## src/rtl/full_adder_top.sv

```systemverilog
// Single-bit full adder computed structurally, as dataflow and behaviourally,
// with a registered behavioural result and a sticky cross-check flag.

module fa_half_adder (
    input  logic      a,
    input  logic      b,
    output wire logic s,
    output wire logic c
);

    xor g_s (s, a, b);
    and g_c (c, a, b);

endmodule

module full_adder_top (
    input  logic      clk,
    input  logic      rst,
    input  logic      x,
    input  logic      y,
    input  logic      c_in,
    output wire logic sum_st,
    output wire logic sum_df,
    output logic      sum_bh,
    output wire logic c_out_st,
    output wire logic c_out_df,
    output logic      c_out_bh,
    output logic      sum_q,
    output logic      c_out_q,
    output logic      mismatch
);

    wire logic s1;
    wire logic c1;
    wire logic c2;

    logic [1:0] bh_res;
    logic       disagree;
    logic       mismatch_q;
    logic       mismatch_d;

    fa_half_adder u_ha1 (
        .a (x),
        .b (y),
        .s (s1),
        .c (c1)
    );

    fa_half_adder u_ha2 (
        .a (s1),
        .b (c_in),
        .s (sum_st),
        .c (c2)
    );

    or g_cout (c_out_st, c1, c2);

    assign sum_df   = x ^ y ^ c_in;
    assign c_out_df = (x & y) | (c_in & (x ^ y));

    always_comb begin
        bh_res   = {1'b0, x} + {1'b0, y} + {1'b0, c_in};
        sum_bh   = bh_res[0];
        c_out_bh = bh_res[1];
    end

    // Any pairwise disagreement between the three styles latches the flag.
    assign disagree = (sum_st != sum_df) | (sum_df != sum_bh)
                    | (c_out_st != c_out_df) | (c_out_df != c_out_bh);

    assign mismatch_d = mismatch_q | disagree;

    always_ff @(posedge clk) begin
        if (rst) begin
            sum_q      <= 1'b0;
            c_out_q    <= 1'b0;
            mismatch_q <= 1'b0;
        end else begin
            sum_q      <= sum_bh;
            c_out_q    <= c_out_bh;
            mismatch_q <= mismatch_d;
        end
    end

    assign mismatch = mismatch_q;

endmodule

```

## config.mk

```make
export PLATFORM = ihp-sg13g2
export DESIGN_NAME = full_adder_top
export DESIGN_NICKNAME = d
export VERILOG_FILES = /design/src/rtl/full_adder_top.sv
export SDC_FILE = /design/constraint.sdc
export NUM_CORES = 1
export LEC_CHECK = 0
export BUFFER_PORTS_ARGS = -buffer_cell sg13g2_buf_2
export CORE_AREA = 22 22 85 88
export CTS_CLUSTER_DIAMETER = 150
export DETAILED_ROUTE_END_ITERATION = 7
export DIE_AREA = 0 0 107 110
export PLACE_DENSITY = 0.31
export REMOVE_ABC_BUFFERS = 1
export SLEW_MARGIN = 20
export SYNTH_ARGS = -nofsm -noshare
export SYNTH_HDL_FRONTEND = slang
export SYNTH_HIERARCHICAL = 1
export SYNTH_SLANG_ARGS = --single-unit
```

## constraint.sdc

```tcl
create_clock -name clk -period 1.1 [get_ports clk]
set_clock_uncertainty 0.2 [all_clocks]
set_input_delay 0.22 -clock clk [delete_from_list [all_inputs] [get_ports clk]]
set_output_delay 0.22 -clock clk [all_outputs]
set_load 0.005 [all_outputs]
```

### Word level (Yosys, flattened, before mapping)

Cells that the tools add are included.

* add/subtract/negate cells: 2
* equality and inequality tests: 2
* bitwise logic cells: 7

Operator list (number)
* 1-bit OR: 3
* 1-bit by 1-bit adder with 2-bit output: 1
* 2-bit by 1-bit adder with 2-bit output: 1
* 1-bit bitwise AND: 2
* 1-bit inequality test: 2
* 1-bit bitwise XOR: 2

* flip-flop bits (word level): 3
* logic and storage cells: 14

### Logic depth before layout (Yosys ltp)

Gate-level depths: netlist (run 1).

* word-level depth: 6
* depth in mapped cells: 6
* depth with buffers taken out: 6

### Hierarchy

Netlist (run 1), hierarchy kept.

By module, submodules not included
* full_adder_top: instances 1, cells each 19, area an instance 308.4 sq um
* fa_half_adder: instances 2, cells each 2, area an instance 23.6 sq um

### Worst setup path before layout (run 1)

Ideal clock, no wire load.

* kind: input port to flip-flop
* from: input y
* to: register mismatch_q, in the netlist mismatch
* library setup time: 0.125 ns
* arrival: 0.760 ns
* data required time: 0.775 ns
* path slack: 0.015 ns
* cell stages on the path: 6
* buffers on the path: 0
* path through: xor2_1 and2_1 or2_1 nor2b_1 mux2_1 a21oi_1

* longest elaborated chain between the ends: 6
* elaborated cells between the ends (all ways): 11
* those cells by class: 2 x add/sub; 2 x eq/ne; 7 x bitwise

Ends and longest elaborated chain
* from (decl): RTL line 20 `input logic y,`
* 1-bit bitwise XOR: RTL line 11 `xor g_s (s, a, b);`
* 1-bit bitwise AND: RTL line 12 `and g_c (c, a, b);`
* named net c2: RTL line 35 `wire logic c2;`
* 1-bit OR: RTL line 56 `or g_cout (c_out_st, c1, c2);`
* named net c_out_st: RTL line 25 `output wire logic c_out_st,`
* 1-bit inequality test: RTL line 69 `| (c_out_st != c_out_df) | (c_out_df != c_out_bh);`
* 1-bit OR: RTL line 69
* 1-bit OR: RTL line 71 `assign mismatch_d = mismatch_q | disagree;`
* to (signal assigned): RTL line 81 `mismatch_q <= mismatch_d;`
* to (decl): RTL line 39 `logic mismatch_q;`

The timed path passes the listed nets, and every way through them passes these cells.
A chain may end at the register's enable or synchronous reset.

### Worst setup path in the final report (run 1)

* from: input x
* to: output c_out_st

* longest elaborated chain between the ends: 3
* elaborated cells between the ends (all ways): 4
* those cells by class: 4 x bitwise

Ends and longest elaborated chain
* from (decl): RTL line 19 `input logic x,`
* 1-bit bitwise XOR: RTL line 11
* named net s1: RTL line 33 `wire logic s1;`
* 1-bit bitwise AND: RTL line 12
* named net c2: RTL line 35
* 1-bit OR: RTL line 56
* to (decl): RTL line 25

The timed path passes the listed nets, and every way through them passes these cells.

==> impl_results.md, run 1 <==
* Synthesized cell area at around 360 sq um
* Antenna Nets Post-Route at 0
* Fin crit share at 103%
* Chip Width at 107 um
* Root cell of the clock tree: buf_2
* Leakage at approximately 0.21 uW
* Bufs on Longest Clock Path at 2
* Worst EP required at 0.68 ns
* Critical path's largest stage delay at approximately 0.11 ns
* Final hold violation count at 0
* Flops & latches, synth at 3
* FILL cells at 315
* CP Capture Type: primary output
* WL/cell at 19.7 um
* Core area at 0.00404 sq mm
* Tap cells at 0
* Startpoint Class: primary input
* Multi-input gate area at 191 sq um
* First-pass GRT wire length at 1.46 mm
* Pwr dens at about 540 mW/mm^2
* Clock slew at reported path FFs at 0.03 ns
* Register area at roughly 150 sq um
* Mapped Cells at 23
* Die ar. at 0.0118 sq mm
* Die Height at 110 um
* Setup violators final at 2
* Row cnt at 17
* Drt drc at 0
* Failing checks: setup timing
* Fin worst setup slack at -0.0282 ns
* Largest net degree at the start of global routing at 6
* Worst hold path class: primary input to flop
* Netlist cell types at 14
* # IOs at 14
* Final WL at 1.02 mm
* MaxCap Viol Count at 0
* Slew @ Worst Pin at between 0.1 and 0.15 ns
* # port buffers at 13
* DR iter-0 viols at 20
* Antenna diode count at 0
* Synth warn at 5
* Fmax at 886 MHz
* Share of cells above drive strength 1 at between 30% and 40%
* Worst rel slew slack at 94.9%
* Crit Path Max Fanout at 3
* Seq/Total Area, Yosys at 41.3%
* Maximum vdd drop at 0.000680 V
* Area delta synth->final at 90.8%
* GP Congestion at 0.479
* CTS H-tree depth at 1
* Fin util at approximately 17%
* Crit path DAT at 0.71 ns
* Clk Latency, worst-skew pair at 0.14 ns
* Max-fanout violation count at 0
* Vias at 206
* CTS Buf Count at 3
* Via count of the first global-routing pass at 226
* Worst-path cell with the longest stage delay: xor2_1
* Setup TNS at -0.0410 ns
* GR Overflow Total at 0
* Via density at 3.96
* Status: complete, but fails checks
* Crit path cell chain: buf_16 -> xor2_1 -> and2_1 -> or2_1 -> buf_1 -> buf_2
* Initial Util at 8.80%
* Slew Viols, Final at 0
* Num Clock Sinks at 3
* RSZ-0062 raised after global routing: yes
* Total Routing Usage GR at 1.26%
* Buf/Inv on CP at 3
* CTS tree: built
* Nets at 58
* 1st-pass router iterations at 2
* Fin crit period at between 1 and 1.5 ns
* Syn avg cell area at 15.5 sq um
* Initial antenna violation count at 0
* Worst path top cell family by delay: buffers and inverters
* Critical setup path kind: primary input to primary output
[repair_timing]
item                       CTS  global route
resized for setup            3             5
setup buffers                4             2
pin swaps                    6             5
setup endpoints to repair    6             7
hold buffers                 0             0
[registers in the layout, summed over array words and instances (netlist names)]
| signal | flops |
|---|---|
| sum_q | 1 |
| mismatch | 1 |
| c_out_q | 1 |
[layout make-up]
cell class	instances	area share [%]
clock buffers	3	4.01
inverters	1	0.802
tie cells	3	3.21
flip-flops and latches	3	21.7
repair buffers	25	41.4
clock inverters	1	0.802
multi-input cells	16	28.1
[layer usage]
metal	global-route usage (%)	vias to the layer above	routed length, um
Metal3	2.13	0	438
Metal4	0	0	0
Metal1	-	127	-
Metal5	0	-	0
Metal2	2.98	79	585
[layout by cell type (no fill, tap or decap)]
| master | n |
|---|---|
| buf_2 | 16 |
| buf_1 | 10 |
| xnor2_1 | 3 |
| dfrbpq_1 | 3 |
| tiehi | 3 |
| inv_1 | 2 |
| nor2_1 | 2 |
| buf_16 | 2 |
| and2_1 | 2 |
| xor2_1 | 2 |
| or2_1 | 1 |
| a21o_1 | 1 |
| o21ai_1 | 1 |
| nor2b_2 | 1 |
| mux2_1 | 1 |
| a21oi_2 | 1 |
| nor2b_1 | 1 |
[power breakdown]
part / switching (uW) / internal (uW)
registers: 3.12 / 159
logic: 41.6 / 67.9
clock network: 35.5 / 55.9
[stage by stage]
stage	cells	instance area [sq um]	setup WS, ns	total power [uW]	hold WS [ns]
floorplan	23	356	0.0146	201	0.0727
global placement	42	517	-0.113	250	0.155
detailed placement	42	517	-0.117	250	0.151
CTS	50	630	-0.0647	358	0.00556
global route	52	679	-0.0703	387	0.0160
finish	52	679	-0.0282	364	0.0130
[cell families (layout without fill, tap and decap cells)]
logic type | Yosys count | after routing | share of synthesized area, %
AO/OA/AOI/OAI | 3 | 3 | 8.67
AND/OR/NAND/NOR | 7 | 7 | 16.8
other | 1 | 3 | 2.04
multiplexers | 1 | 1 | 5.10
buffers and inverters | 3 | 30 | 5.61
XOR/XNOR | 5 | 5 | 20.4
flip-flops | 3 | 3 | 41.3
[synthesized netlist by cell type]
cell	count	area, sq um
o21ai_1	1	9.07
buf_1	2	14.5
and2_1	2	18.1
nor2_1	2	14.5
a21o_1	1	12.7
or2_1	1	9.07
tiehi	1	7.26
dfrbpq_1	3	147
a21oi_1	1	9.07
inv_1	1	5.44
xnor2_1	3	43.5
mux2_1	1	18.1
xor2_1	2	29.0
nor2b_1	2	18.1
[worst paths after layout]
check | start | endpoint | slack [ns] | cells past startpoint
min reg2reg | mismatch | mismatch | 0.22 | 3
min | rst | mismatch | 0.01 | 2
max | x | c_out_st | -0.03 | 6
max reg2reg | mismatch | mismatch | 0.35 | 3
Power figures use the tool's default switching activity.
==> inputs of run 2 (changes only) <==
==> constraint.sdc (replaced) <==
create_clock -name clk -period 1.1 [get_ports clk]
set_clock_uncertainty 0.2 [all_clocks]
set_input_delay 0.11 -clock clk [delete_from_list [all_inputs] [get_ports clk]]
set_output_delay 0.11 -clock clk [all_outputs]
set_load 0.005 [all_outputs]
==> run 2 against run 1 <==
- the run now ends clean
- combinational power down 21%
- global-route usage about the same
- via count down 6.3%
- non-clock buffer count fell by 6
- worst setup slack improved by 0.13 ns
- critical path type unchanged
- largest power group unchanged
==> impl_results.md, run 2 (same netlist as run 1, synthesis figures left out) <==
* Pwr dens at 609 mW/mm^2 (was 536 mW/mm^2)
* Fmax at 1010 MHz (was 886 MHz)
* Initial Util at 8.80% (unchanged)
* Max-fanout violation count at 0 (unchanged)
* Vias at 193 (was 206)
* GP Congestion at 0.478 (was 0.479)
* First-pass GRT wire length at 1.41 mm (was 1.46 mm)
* CTS H-tree depth at 1 (unchanged)
* Worst slack at placement at 0.00844 ns (was -0.117 ns)
* Clk Latency, worst-skew pair at 0.14 ns (about the same)
* Worst rel slew slack at 94.7% (was 94.9%)
* GR Overflow Total at 0 (unchanged)
* Multi-input gate area at 181 sq um (was 191 sq um)
* Setup violators final at 0 (was 2)
* Critical path's largest stage delay at 0.12 ns (was 0.11 ns)
* Crit path DAT at 0.68 ns (was 0.71 ns)
* Row cnt at 17 (unchanged)
* Maximum vdd drop at 0.000641 V (was 0.000680 V)
* Startpoint Class: primary input (unchanged)
* Post-Layout Inst Area at 559 sq um (was 679 sq um)
* Critical setup path kind: primary input to primary output (unchanged)
* Via density at 4.20 (was 3.96)
* Worst EP required at 0.79 ns (was 0.68 ns)
* Drt drc at 0 (unchanged)
* Crit Path Max Fanout at 4 (was 3)
* Min-delay src: c_in (was rst)
* Root cell of the clock tree: buf_2 (unchanged)
* # port buffers at 13 (unchanged)
* CTS tree: built (unchanged)
* RSZ-0062 raised after global routing: no (was yes)
* Register area at 147 sq um (unchanged)
* Num Clock Sinks at 3 (unchanged)
* CTS resizes at 0 (was 3)
* Crit path cell chain: buf_2 -> buf_1 -> a21o_1 -> o21ai_1 -> buf_1 -> inv_1 -> buf_2 (was buf_16 -> xor2_1 -> and2_1 -> or2_1 -> buf_1 -> buf_2)
* Total Routing Usage GR at 1.23% (was 1.26%)
* Hold WS at 0.111 ns (was 0.0130 ns)
* Largest net degree at the start of global routing at 6 (unchanged)
* Fin crit share at 90.3% (was 103%)
* Final WL at 925 um (was 1.02 mm)
* WL/cell at 20.1 um (was 19.7 um)
* Most frequent cells in the layout: buf_2, buf_1, xnor2_1, dfrbpq_1, tiehi (unchanged)
* Origin of the critical flop-to-flop path: mismatch (unchanged)
* Fin crit period at 0.994 ns (was 1.13 ns)
* Tap cells at 0 (unchanged)
* CTS Buf Count at 3 (unchanged)
* Worst hold path class: primary input to flop (unchanged)
* Bufs on Longest Clock Path at 2 (unchanged)
* Fin worst setup slack at 0.106 ns (was -0.0282 ns)
* Leakage at 0.217 uW (was 0.211 uW)
* Setup TNS at 0 ns (was -0.0410 ns)
* Die ar. at 0.0118 sq mm (unchanged)
* Nets at 52 (was 58)
* Cell Area, Placed at 503 sq um (was 517 sq um)
* Worst path top cell family by delay: buffers and inverters (unchanged)
* Buf/Inv on CP at 5 (was 3)
* DR iter-0 viols at 8 (was 20)
* MaxCap Viol Count at 0 (unchanged)
* Slew Viols, Final at 0 (unchanged)
* Chip Width at 107 um (unchanged)
* Initial antenna violation count at 0 (unchanged)
* Antenna Nets Post-Route at 0 (unchanged)
* Post-DP HPWL at 796 um
* Die Height at 110 um (unchanged)
* CP Capture Type: primary output (unchanged)
* Area delta synth->final at 57.1% (was 90.8%)
* Share of cells above drive strength 1 at 34.8% (was 38.5%)
* Worst-path cell with the longest stage delay: a21o_1 (was xor2_1)
* # IOs at 14 (unchanged)
* Overall power at 340 uW (was 364 uW)
* Final hold violation count at 0 (unchanged)
* Antenna diode count at 0 (unchanged)
* Most common cell after layout, fill and taps aside: buf_2 (unchanged)
* Via count of the first global-routing pass at 213 (was 226)
* Worst Setup SP: x (unchanged)
* Status: complete, no violations (was complete, but fails checks)
* FILL cells at 321 (was 315)
* Clock slew at reported path FFs at 0.03 ns (about the same)
* Core area at 0.00404 sq mm (unchanged)
* Slew @ Worst Pin at 0.132 ns (was 0.127 ns)
* 1st-pass router iterations at 2 (unchanged)
[run 2: metal layers]
metal / track usage (%) / part of all wire [%] / wire [um]
Metal4: 0 / 0 / 0
Metal2: 2.86 / 54 / 501
Metal5: 0 / 0 / 0
Metal3: 2.13 / 46 / 423
[run 2: layout make-up]
type | instances | area share, %
multi-input combinational | 16 | 32.5
timing repair buffer | 19 | 30.5
sequential | 3 | 26.3
clock buffer | 3 | 4.87
tie | 3 | 3.90
clock inverter | 1 | 0.974
inverter | 1 | 0.974
[run 2: repair_timing]
item	CTS	global route
setup buffers	0	1
hold endpoints to repair	3	0
setup endpoints to repair	0	2
hold buffers	1	0
[run 2: path summary, 6_finish.rpt]
check / end / depth (start not counted) / slack [ns]
setup / recovery: c_out_bh / 7 / 0.11
hold reg to reg: mismatch / 3 / 0.23
setup reg to reg: mismatch / 3 / 0.36
hold / removal: mismatch / 4 / 0.11
[run 2: worst min-delay path: stages]
cell,delay (ns)
buf_2,0.08
xor2_1,0.09
xnor2_1,0.08
a21oi_1,0.05
[run 2: report_power, final]
| group | switching (uW) | total [uW] | internal [uW] |
|---|---|---|---|
| Combinational | 36.8 | 86.6 | 49.8 |
| Sequential | 2.67 | 162 | 159 |
| Clock | 35.5 | 91.6 | 55.9 |
[run 2: per-stage QoR]
stage / util (%) / cells
floorplan: - / 23
global placement: 12.4 / 40
detailed placement: 12.4 / 40
CTS: 13.7 / 45
global route: 13.8 / 46
finish: 13.8 / 46
==> inputs of run 3 (changes only) <==
--- a/config.mk
+++ b/config.mk
@@ -5,12 +5,12 @@
 export SDC_FILE = /design/constraint.sdc
 export NUM_CORES = 1
 export LEC_CHECK = 0
-export BUFFER_PORTS_ARGS = -buffer_cell sg13g2_buf_2
 export CORE_AREA = 22 22 85 88
 export CTS_CLUSTER_DIAMETER = 150
 export DETAILED_ROUTE_END_ITERATION = 7
 export DIE_AREA = 0 0 107 110
-export PLACE_DENSITY = 0.31
+export DONT_BUFFER_PORTS = 1
+export PLACE_DENSITY = 0.3
 export REMOVE_ABC_BUFFERS = 1
 export SLEW_MARGIN = 20
 export SYNTH_ARGS = -nofsm -noshare
==> constraint.sdc (replaced) <==
create_clock -name clk -period 1.3 [get_ports clk]
set_clock_uncertainty 0.2 [all_clocks]
set_input_delay 0.13 -clock clk [delete_from_list [all_inputs] [get_ports clk]]
set_output_delay 0.13 -clock clk [all_outputs]
set_load 0.005 [all_outputs]
==> run 3 against run 2 <==
- highest routed layer unchanged
- sequential share of layout area up 9.4 points
- sequential power down 14%
- combinational power decreased by 53%
==> impl_results.md, run 3 (same netlist as run 1, synthesis figures left out) <==
* Fmax at ~1100 MHz
* DR WL Metal4 at 0 um (unchanged)
* Chip Width at 107 um (unchanged)
* Reg-to-Reg End: mismatch (unchanged)
* Final hold violation count at 0 (unchanged)
* Worst EP required at 1.12 ns (was 0.79 ns)
* Maximum vdd drop at 0.000655 V (was 0.000641 V)
* Cells after DPL at 24 (was 40)
* Slew Viols, Final at 0 (unchanged)
* Psw at 53.4 uW (was 74.9 uW)
* Area delta synth->final at 15.8% (was 57.1%)
* Via count of the first global-routing pass at 146 (was 213)
* MaxCap Viol Count at 0 (unchanged)
* DR iter-0 viols at 7 (was 8)
* Bufs on Longest Clock Path at 2 (unchanged)
* Clk Latency, worst-skew pair at 0.14 ns (about the same)
* Hold WS at 0.0333 ns (was 0.111 ns)
* Vias at 136 (was 193)
* Num Clock Sinks at 3 (unchanged)
* RSZ-0062 raised after global routing: no (unchanged)
* Tap cells at 0 (unchanged)
* Antenna Nets Post-Route at 0 (unchanged)
* Reg power frac at 54.0% (was 47.6%)
* Setup Fix Bufs, Post-CTS at 0 (unchanged)
* Row cnt at 17 (unchanged)
* First-pass GRT wire length at 1.15 mm (was 1.41 mm)
* Worst rel slew slack at 92.4% (was 94.7%)
* Die Height at 110 um (unchanged)
* Startpoint Class: primary input (unchanged)
* WL/cell at 27.8 um (was 20.1 um)
* GP Congestion at 0.480 (was 0.478)
* Most frequent cells in the layout: xnor2_1, dfrbpq_1, tiehi, buf_2 (was buf_2, buf_1, xnor2_1, dfrbpq_1, tiehi)
* CTS Buf Count at 3 (unchanged)
* Critical setup path kind: primary input to flop (was primary input to primary output)
* Clock slew at reported path FFs at 0.03 ns (about the same)
* Origin of the critical flop-to-flop path: mismatch (unchanged)
* Largest net degree at the start of global routing at 6 (unchanged)
* Initial antenna violation count at 0 (unchanged)
* Final WL at 807 um (was 925 um)
* # IOs at 14 (unchanged)
* Metal2 Wirelength at 396 um (was 501 um)
* Drt drc at 0 (unchanged)
* Leakage at 0.225 uW (was 0.217 uW)
* Status: complete, no violations (unchanged)
* Via density at 4.69 (was 4.20)
* Post-Layout Cell Count at 29 (was 46)
* Power Internal at 203 uW (was 265 uW)
* Fin crit period at 0.906 ns
* # port buffers at 0 (was 13)
* Core area at 0.00404 sq mm (unchanged)
* Crit path DAT at 0.72 ns (was 0.68 ns)
* Die ar. at 0.0118 sq mm (unchanged)
* CTS tree: built (unchanged)
* Hold path depth at 3 (was 4)
* Sw Share at 20.8% (was 22.0%)
* Setup violators final at 0 (unchanged)
* Setup TNS at 0 ns (unchanged)
* Worst hold path class: primary input to flop (unchanged)
* Crit Path Max Fanout at 4 (unchanged)
* Root cell of the clock tree: buf_2 (unchanged)
* Worst R2R Setup Slack at 0.53 ns (was 0.36 ns)
* Pwr dens at 624 mW/mm^2 (was 609 mW/mm^2)
* Fin crit share at 69.7%
* Logic pwr share at 15.8% (was 25.5%)
* Antenna diode count at 0 (unchanged)
* Nets at 35 (was 52)
* FILL cells at 324 (was 321)
* Metal3 wire length at 411 um (was 423 um)
* Min-delay src: y (was c_in)
* 1st-pass router iterations at 2 (unchanged)
* Share of cells above drive strength 1 at 10.3% (was 34.8%)
* CP Capture Type: flop (was primary output)
* WHS Endpoint: mismatch (unchanged)
* Total Routing Usage GR at 1.12% (was 1.23%)
* Initial Util at 8.80% (unchanged)
* CTS H-tree depth at 1 (unchanged)
* GR Overflow Total at 0 (unchanged)
* Max-fanout violation count at 0 (unchanged)
* Overall power at 257 uW (was 340 uW)
* R2r worst-path depth at 3 (unchanged)
* Slew @ Worst Pin at 0.191 ns (was 0.132 ns)
* Clock share of power at 30.2% (was 26.9%)
## run 3: cell count changes in the layout (fill, tap and decap cells not counted)
cell / delta
buf_1: -4
buf_2: -13
## run 3: how the worst max path moves through the flow
| stage | to | from | cells past startpoint |
|---|---|---|---|
| floorplan | mismatch | y | 6 |
| global placement | mismatch | y | 6 |
| detailed placement | mismatch | y | 6 |
| CTS | mismatch | y | 6 |
| global route | mismatch | y | 6 |
| finish | mismatch | y | 6 |
## run 3: worst max-delay path: stages
cell and delay [ns]:
xor2_1 0.11, and2_1 0.10, or2_1 0.10, nor2b_1 0.11, mux2_1 0.10, a21oi_1 0.06
## run 3: stage by stage
step,utilization (%),cell area (sq um),worst slack [ns]
detailed placement,8.98,363,0.219
global placement,8.98,363,0.222
CTS,10.2,412,0.367
floorplan,-,356,0.305
finish,10.2,412,0.394
global route,10.2,412,0.326
## run 3: what timing repair did
action	CTS	global route
endpoints found under the hold margin	3	0
hold buffers	1	0
resized for setup	0	0
## run 3: final cells by class
cell class                      count  area, sq um  share of cell area (%)
Tie cell                            3         21.8                    5.29
Clock buffer                        3         27.2                    6.61
Sequential cell                     3          147                    35.7
Inverter                            1         5.44                    1.32
Timing Repair Buffer                2         23.6                    5.73
Clock inverter                      1         5.44                    1.32
Multi-Input combinational cell     16          181                    44.1
## run 3: power by group through the flow
stage          sequential, uW  clock (uW)  combinational, uW
2_1_floorplan             138           0               31.4
3_3_place_gp              141           0               40.9
3_5_place_dp              141           0               40.9
4_1_cts                   140        79.4               43.3
5_1_grt                   140        86.5               48.2
6_report                  139        77.6               40.7
## run 3: metal layers
layer	share of wire, %	track usage [%]
Metal4	0	0
Metal3	51	2.10
Metal2	49	2.41
Metal5	0	0
